==> config.mk <==
export PLATFORM = ihp-sg13g2
export DESIGN_NAME = warp_inst_issuer
export DESIGN_NICKNAME = d
export VERILOG_FILES = /design/src/rtl/warp_inst_issuer.sv
export SDC_FILE = /design/constraint.sdc
export NUM_CORES = 1
export LEC_CHECK = 0
export BUFFER_PORTS_ARGS = -buffer_cell sg13g2_buf_2
export CAP_MARGIN = 20
export CORE_MARGIN = 20
export CORE_UTILIZATION = 45
export CTS_BUF_LIST = sg13g2_buf_8 sg13g2_buf_16
export DETAILED_ROUTE_END_ITERATION = 10
export GPL_TIMING_DRIVEN = 0
export PLACE_DENSITY = 0.75
export SLEW_MARGIN = 0
export SYNTH_ARGS = -nofsm -noshare
export SYNTH_HDL_FRONTEND = slang
export SYNTH_SLANG_ARGS = --single-unit
==> constraint.sdc <==
create_clock -name i_clk -period 1 [get_ports i_clk]
set_input_delay 0.25 -clock i_clk [delete_from_list [all_inputs] [get_ports i_clk]]
set_output_delay 0.25 -clock i_clk [all_outputs]
set_load 0.005 [all_outputs]
==> src/rtl/warp_inst_issuer.sv <==
// -----------------------------------------------------------------------------
// warp_inst_issuer
//
// Accepts one warp at a time, then issues its instructions (pc 0 .. n_inst-1)
// to the SIMD stage, keeping at most MAX_OUT instructions in flight between
// issue and commit. When every instruction of the warp has been committed a
// single-cycle done pulse carries the warp id back to the scheduler.
//
// Ports
//   i_clk, i_rst        clock, synchronous active-high reset
//   warp_rdy/warp_ack   warp request handshake (ack only while idle)
//   i_wid, i_bofs,      warp payload: id, block offsets, accumulation
//   i_aofs, i_n_inst    offsets, instruction count (clamped to N_INST)
//   inst_rdy/inst_ack   instruction issue handshake towards the SIMD stage
//   o_pc, o_wid,        issued instruction: pc, warp id and the offsets
//   o_bofs, o_aofs      latched with the warp
//   inst_commit_dval    one pulse per committed instruction
//   warp_done_dval      one-cycle pulse when the warp is fully committed
//   o_done_wid          warp id qualified by warp_done_dval
//   o_err               sticky: a commit arrived with nothing outstanding
//
// Offsets are carried as flat vectors of VDIM lanes of WBW bits each.
// -----------------------------------------------------------------------------
module warp_inst_issuer #(
  parameter int WBW      = 16,
  parameter int VDIM     = 6,
  parameter int N_INST   = 8,
  parameter int MAX_WARP = 4,
  parameter int MAX_OUT  = 4,
  localparam int INST_BW = $clog2(N_INST + 1),
  localparam int WID_BW  = (MAX_WARP > 1) ? $clog2(MAX_WARP) : 1,
  localparam int OUT_BW  = $clog2(MAX_OUT + 1),
  localparam int OFS_BW  = WBW * VDIM
) (
  input  logic               i_clk,
  input  logic               i_rst,
  input  logic               warp_rdy,
  output logic               warp_ack,
  input  logic [WID_BW-1:0]  i_wid,
  input  logic [OFS_BW-1:0]  i_bofs,
  input  logic [OFS_BW-1:0]  i_aofs,
  input  logic [INST_BW-1:0] i_n_inst,
  output logic               inst_rdy,
  input  logic               inst_ack,
  output logic [INST_BW-1:0] o_pc,
  output logic [WID_BW-1:0]  o_wid,
  output logic [OFS_BW-1:0]  o_bofs,
  output logic [OFS_BW-1:0]  o_aofs,
  input  logic               inst_commit_dval,
  output logic               warp_done_dval,
  output logic [WID_BW-1:0]  o_done_wid,
  output logic               o_err
);

  typedef enum logic [1:0] {
    ST_IDLE  = 2'd0,
    ST_ISSUE = 2'd1,
    ST_DRAIN = 2'd2,
    ST_DONE  = 2'd3
  } state_t;

  state_t               r_state;
  state_t               w_next_state;
  logic [INST_BW-1:0]   r_pc;
  logic [INST_BW-1:0]   r_hold_pc;
  logic [INST_BW-1:0]   r_n_inst;
  logic [WID_BW-1:0]    r_wid;
  logic [OFS_BW-1:0]    r_bofs;
  logic [OFS_BW-1:0]    r_aofs;
  logic [OUT_BW-1:0]    r_out;
  logic                 r_err;

  logic                 w_warp_take;
  logic                 w_inst_avail;
  logic                 w_done;
  logic                 w_inst_fire;
  logic [INST_BW-1:0]   w_pc_inc;
  logic [INST_BW-1:0]   w_n_clamped;
  logic [OUT_BW-1:0]    w_out_next;
  logic                 w_underflow;

  assign w_pc_inc = r_pc + {{(INST_BW-1){1'b0}}, 1'b1};

  // Clamp the requested instruction count to what a warp may hold.
  always_comb begin
    w_n_clamped = i_n_inst;
    if (i_n_inst > INST_BW'(N_INST)) begin
      w_n_clamped = INST_BW'(N_INST);
    end else begin
      w_n_clamped = i_n_inst;
    end
  end

  // Next-state and handshake decode of the issue FSM.
  always_comb begin
    w_next_state = r_state;
    w_warp_take  = 1'b0;
    w_inst_avail = 1'b0;
    w_done       = 1'b0;
    case (r_state)
      ST_IDLE: begin
        if (warp_rdy) begin
          w_warp_take = 1'b1;
          // A zero-length warp has nothing to issue; go straight to waiting.
          if (w_n_clamped == {INST_BW{1'b0}}) begin
            w_next_state = ST_DRAIN;
          end else begin
            w_next_state = ST_ISSUE;
          end
        end else begin
          w_next_state = ST_IDLE;
        end
      end
      ST_ISSUE: begin
        w_inst_avail = (r_out < OUT_BW'(MAX_OUT));
        if (w_inst_avail && inst_ack && (w_pc_inc == r_n_inst)) begin
          w_next_state = ST_DRAIN;
        end else begin
          w_next_state = ST_ISSUE;
        end
      end
      ST_DRAIN: begin
        if (r_out == {OUT_BW{1'b0}}) begin
          w_next_state = ST_DONE;
        end else begin
          w_next_state = ST_DRAIN;
        end
      end
      ST_DONE: begin
        w_done       = 1'b1;
        w_next_state = ST_IDLE;
      end
      default: begin
        w_next_state = ST_IDLE;
      end
    endcase
  end

  // Handshake outputs are forced low while reset is applied, so nothing is
  // offered or accepted during the reset cycle whatever state it interrupts.
  assign warp_ack       = w_warp_take & ~i_rst;
  assign inst_rdy       = w_inst_avail & ~i_rst;
  assign warp_done_dval = w_done & ~i_rst;
  assign w_inst_fire    = inst_rdy & inst_ack;

  // Outside ISSUE the pc output keeps the last pc that was presented.
  assign o_pc       = i_rst ? {INST_BW{1'b0}} :
                      ((r_state == ST_ISSUE) ? r_pc : r_hold_pc);
  assign o_wid      = i_rst ? {WID_BW{1'b0}} : r_wid;
  assign o_done_wid = i_rst ? {WID_BW{1'b0}} : r_wid;
  assign o_bofs     = i_rst ? {OFS_BW{1'b0}} : r_bofs;
  assign o_aofs     = i_rst ? {OFS_BW{1'b0}} : r_aofs;
  assign o_err      = r_err;

  // Outstanding-count update: an issue and a commit in the same cycle cancel;
  // a lone commit with nothing outstanding is an underflow and saturates at 0.
  always_comb begin
    w_out_next  = r_out;
    w_underflow = 1'b0;
    if (w_inst_fire && inst_commit_dval) begin
      w_out_next = r_out;
    end else if (w_inst_fire) begin
      w_out_next = r_out + {{(OUT_BW-1){1'b0}}, 1'b1};
    end else if (inst_commit_dval) begin
      if (r_out == {OUT_BW{1'b0}}) begin
        w_underflow = 1'b1;
      end else begin
        w_out_next = r_out - {{(OUT_BW-1){1'b0}}, 1'b1};
      end
    end else begin
      w_out_next = r_out;
    end
  end

  // FSM state register.
  always_ff @(posedge i_clk) begin
    if (i_rst) begin
      r_state <= ST_IDLE;
    end else begin
      r_state <= w_next_state;
    end
  end

  // Warp payload latch, taken on the accepting cycle.
  always_ff @(posedge i_clk) begin
    if (i_rst) begin
      r_wid    <= {WID_BW{1'b0}};
      r_bofs   <= {OFS_BW{1'b0}};
      r_aofs   <= {OFS_BW{1'b0}};
      r_n_inst <= {INST_BW{1'b0}};
    end else if (warp_ack) begin
      r_wid    <= i_wid;
      r_bofs   <= i_bofs;
      r_aofs   <= i_aofs;
      r_n_inst <= w_n_clamped;
    end
  end

  // Program counter: cleared per warp, advanced by each accepted issue.
  always_ff @(posedge i_clk) begin
    if (i_rst) begin
      r_pc <= {INST_BW{1'b0}};
    end else if (warp_ack) begin
      r_pc <= {INST_BW{1'b0}};
    end else if (w_inst_fire) begin
      r_pc <= w_pc_inc;
    end
  end

  // Remember the pc shown during ISSUE so it can be held afterwards.
  always_ff @(posedge i_clk) begin
    if (i_rst) begin
      r_hold_pc <= {INST_BW{1'b0}};
    end else if (r_state == ST_ISSUE) begin
      r_hold_pc <= r_pc;
    end
  end

  // Outstanding counter and sticky underflow flag.
  always_ff @(posedge i_clk) begin
    if (i_rst) begin
      r_out <= {OUT_BW{1'b0}};
      r_err <= 1'b0;
    end else begin
      r_out <= w_out_next;
      if (w_underflow) begin
        r_err <= 1'b1;
      end
    end
  end

endmodule

======== Word level (Yosys, flattened, before mapping) ========
Index checks and enable logic that the tools add are counted.
storage, ports and cells
  flip-flop bits (word level) ............. 212
  latch bits .............................. 0
  bits in writable memories ............... 0
  memory bits (read-only) ................. 0
  bits of input ports ..................... 203
  output and inout bits ................... 204
  memories kept ........................... 0
cells by class
  $add $sub $neg .......................... 3
  multiply operators ...................... 0
  div/mod/pow operators ................... 0
  magnitude comparators ................... 2
  equality and inequality tests ........... 5
  shift operators ......................... 0
  mux-type cells .......................... 22
  bitwise logic cells ..................... 6
  reductions and logical operators ........ 9
operators by type and width
  kind                                                  number
  2-to-1 mux 96 bit                                     2
  2-to-1 mux 4 bit                                      3
  2-to-1 mux 1 bit                                      9
  2-to-1 mux 3 bit                                      3
  2-to-1 mux 2 bit                                      4
  case mux 2 bit (4 select lines)                       1
  adder 4 x 1 -> 4 bit, second input constant           1
  AND 1 bit                                             4
  equality test 2 bit, second input constant            2
  equality test 4 bit                                   1
  greater-than comparator 4 bit, second input constant  1
  zero test 4 bit                                       1
  adder 3 x 1 -> 3 bit, second input constant           1
  logical AND 1 bit                                     3
  zero test 3 bit                                       1
  < comparator 3 bit, second input constant             1
  AND reduction 3 bit                                   1
  subtractor 3 x 1 -> 3 bit, second input constant      1
  equality test 2 x 1 -> 1 bit, second input constant   1
  zero test 2 bit                                       1
  inequality test 2 bit, second input constant          1
  inverter 1 bit                                        2
  nonzero test 2 bit                                    1
  OR reduction 2 bit                                    1

======== Logic depth before layout (Yosys ltp) ========
  word-level depth ........................ 7
  depth in mapped cells ................... 7
  gate-level depth less buffers ........... 5

======== Worst setup path before layout ========
No wires, ideal clock.
  path type ............................... in2reg
  start point ............................. in warp_rdy
  end point ............................... reg r_aofs[73]
  library setup time ...................... 116 ps
  data arrival time ....................... 888 ps
  slack ................................... -4 ps
  stages .................................. 7
  buffers on the path ..................... 3
  cells stage by stage .................... nor2b_1 > and2_1 > buf_4 > buf_4 > buf_4 > a22oi_1 > inv_1
between the ends
  word-level cells in the longest chain between the ends .. 3
ends and longest elaborated chain
  what                  line  RTL
  from (decl)           37    input logic warp_rdy,
  2-to-1 mux 1 bit      102   if (warp_rdy) begin
  2-to-1 mux 1 bit      100   case (r_state)
  AND 1 bit             141   assign warp_ack = w_warp_take & ~i_rst;
  to (signal assigned)  189   r_aofs <= {OFS_BW{1'b0}};
  to (signal assigned)  194   r_aofs <= i_aofs;
  to (decl)             69    logic [OFS_BW-1:0] r_aofs;
No other way between the ends.
A chain may end at the register's enable or synchronous reset.

======== Worst setup path after layout ========
  start point ............................. reg r_state[0]
  end point ............................... out warp_ack
between the ends
  word-level cells in the longest chain between the ends .. 3
ends and longest elaborated chain
  what                    line  RTL
  from (decl)             62    state_t r_state;
  from (signal assigned)  180   r_state <= w_next_state;
  zero test 2 bit         100
  2-to-1 mux 1 bit        100
  AND 1 bit               141
  to (decl)               38    output logic warp_ack,
No other way between the ends.

==> metrics.yaml <==
run_status: "finished, violations left"
violations: "negative setup slack"
netlist_area_mm2: 0.0169
yosys-top-cells-area: "dfrbpq_1 (62%), a22oi_1 (13%), nor2b_1 (11%)"
setup_violations: 403
finalCriticalPeriod_ps: 1280
hpwl_um: 37800
finClkSkew_ps: 14.0
port_buffers: 406
irDropWorstVdd_uv: 21700
vias: 9698
routedWlPerCell_um: 32.5
synthDistinctLibCells: 31
diodes: 0
cts.sinks: 212
p_clk_frac: 0.297
metal4_length_um: 2680
grt_setup_unrepaired: "true"
synth_top_area_share: 0.616
power_mw: 23.2
cts.clk_slew.worst_paths_ps: 30
areaGrowthSynthToFinish_pct: 80.0
placed_area_mm2: 0.0226
rows: 50
fin_area_mm2: 0.0303
synth_most_common_cell: "dfrbpq_1"
synth-warning-count: 1
synth_commonest_cells: "dfrbpq_1 (212), inv_1 (205), a22oi_1 (199), nor2b_1 (198), buf_2 (33)"
relSlewSlack: 0.893
path_max_fanout: 4
htreeDepth: 2
die_h_um: 234
switching_share: 0.176
finalHoldViolCount: 0
num-fill-cells: 1122
insertion_delay_ps: 300
finalSetupTns_ps: -55110
drive_gt1_frac: 0.446
cts_tree: "built"
clk_path_buf_depth: 3
cp-start-kind: "register"
start_util: 0.462
end_kind: "output port"
power.internal_mw: 19.1
cts_root_buffer: "buf_8"
taps: 0
power_frac_comb: 0.163
grt_pass1_wl_um: 70800
seq_power_share: 0.540
metal2_length_um: 32100
final_max_slew_viol_count: 0
route.metal3.wl_um: 22100
drc: 0
cts-buffers-inserted: 32
ios: 407
core_mm2: 0.0365
grt_util_all_layers: 0.114
gr-total-overflow: 0
grt_pass1_vias: 9248
timing.final.ws_setup_ps: -276
arrival_ps: 1030
dominantRegCellSynth: "dfrbpq_1"
p_leak_nw: 782
synth_area_per_cell_um2: 17.6
p_switching_mw: 4.09
drv_fanout: 0
yosysSeqAreaShare: 0.616
synth-seq-cells: 212
die_w_um: 234
drt_iter0_markers: 682
antenna_found_initial: 0
cap_violations: 0
grt_start_max_net_pins: 9
routed_via_density: 5.54
dr.pass1.iters: 5
path_class: "reg2out"
routabilityCongestion: 0.619
period_share: 1.28
yosys.area.top_type: "dfrbpq_1"
finalWirelength_um: 56900
num-nets-final: 1954
power_density_mw_per_mm2: 765
worst_hold_path_type: "in2reg"
ant_nets: 0
fmax_ghz: 0.784
netlist_instances: 957
worst_pin_slew_ps: 269
cts_hold_buf: 0
critical_path_required_ps: 750
dieArea_mm2: 0.0545
[metrics by stage]
stage	utilization	hold WS [ps]	setup slack, ps	cells
4_1_cts	0.733	121	-198	1711
5_1_grt	0.832	116	-330	1751
3_5_place_dp	0.618	289	-843	1640
2_1_floorplan	-	269	-4.22	1168
6_report	0.832	145	-276	1751
3_3_place_gp	0.605	274	-408	1574
[sequential cells by signal, summed over array words and instances (netlist names)]
signal	flops
r_aofs	96
r_bofs	96
r_hold_pc	4
r_n_inst	4
r_pc	4
r_out	3
r_state	2
r_wid	2
o_err	1
[worst max-delay path, cell delays in order (launching register included)]
cell and delay [ps]:
dfrbpq_2 220, nor2_2 70, buf_1 90, and2_1 120, buf_8 100, buf_16 70
buf_8 60
[layer usage]
layer   GRT usage  vias to the layer above  part of all wire
Metal1          -                     4681                 -
Metal2      0.292                     4630              0.56
Metal3      0.174                      387              0.39
Metal4    0.00224                        0             0.047
Metal5          0                        -                 0
[path summary, 6_finish.rpt]
path | slack (ps) | cells after the start | end | startpoint
worst min-delay path | 150 | 3 | r_aofs[71] | i_aofs[71]
worst max-delay path | -280 | 6 | warp_ack | r_state[0]
worst min register to register | 300 | 2 | r_bofs[56] | r_bofs[56]
worst max register to register | -260 | 10 | r_bofs[19] | r_state[1]
[logic make-up after synthesis]
| family | synth area share |
|---|---|
| other | 0.000431 |
| AND/OR/NAND/NOR | 0.134 |
| flip-flops | 0.616 |
| AO/OA/AOI/OAI | 0.138 |
| XOR/XNOR | 0.00517 |
| buffers and inverters | 0.107 |
[final cells by class]
type	instances	area, um^2	share of cell area
clock inverters	1	10.9	0.000359
tie cells	212	1540	0.0507
plain buffers	67	2610	0.0861
repair buffers	555	8000	0.264
multi-input cells	466	5280	0.174
inverters	205	1130	0.0371
flip-flops and latches	212	10400	0.342
clock buffers	33	1390	0.0457
[power by group through the flow]
stage / Clock [mW] / Sequential, mW / Combinational [mW]
after floorplan: 0 / 12.5 / 1.02
after global placement: 0 / 12.5 / 1.77
after detailed placement: 0 / 12.6 / 1.89
after CTS: 6.88 / 12.5 / 2.61
after global routing: 7.22 / 12.6 / 3.98
final: 6.90 / 12.5 / 3.78
[placed cells by master (no fill, tap or decap), types with 5 or more instances in the layout]
master / netlist / routed
buf_2: 33 / 413
tiehi: 1 / 212
dfrbpq_1: 212 / 209
inv_1: 205 / 203
a22oi_1: 199 / 199
buf_16: 0 / 155
nor2b_2: 0 / 144
nor2b_1: 198 / 54
buf_1: 30 / 47
buf_8: 2 / 33
buf_4: 8 / 7
nand2_2: 0 / 7
a21oi_2: 0 / 5
nor2_1: 7 / 5
[timing repair]
action	CTS	global route
pin swaps	17	173
setup buffers	37	56
resized for setup	337	314
endpoints found under the setup margin	406	410
(Power assumes the default switching activity.)
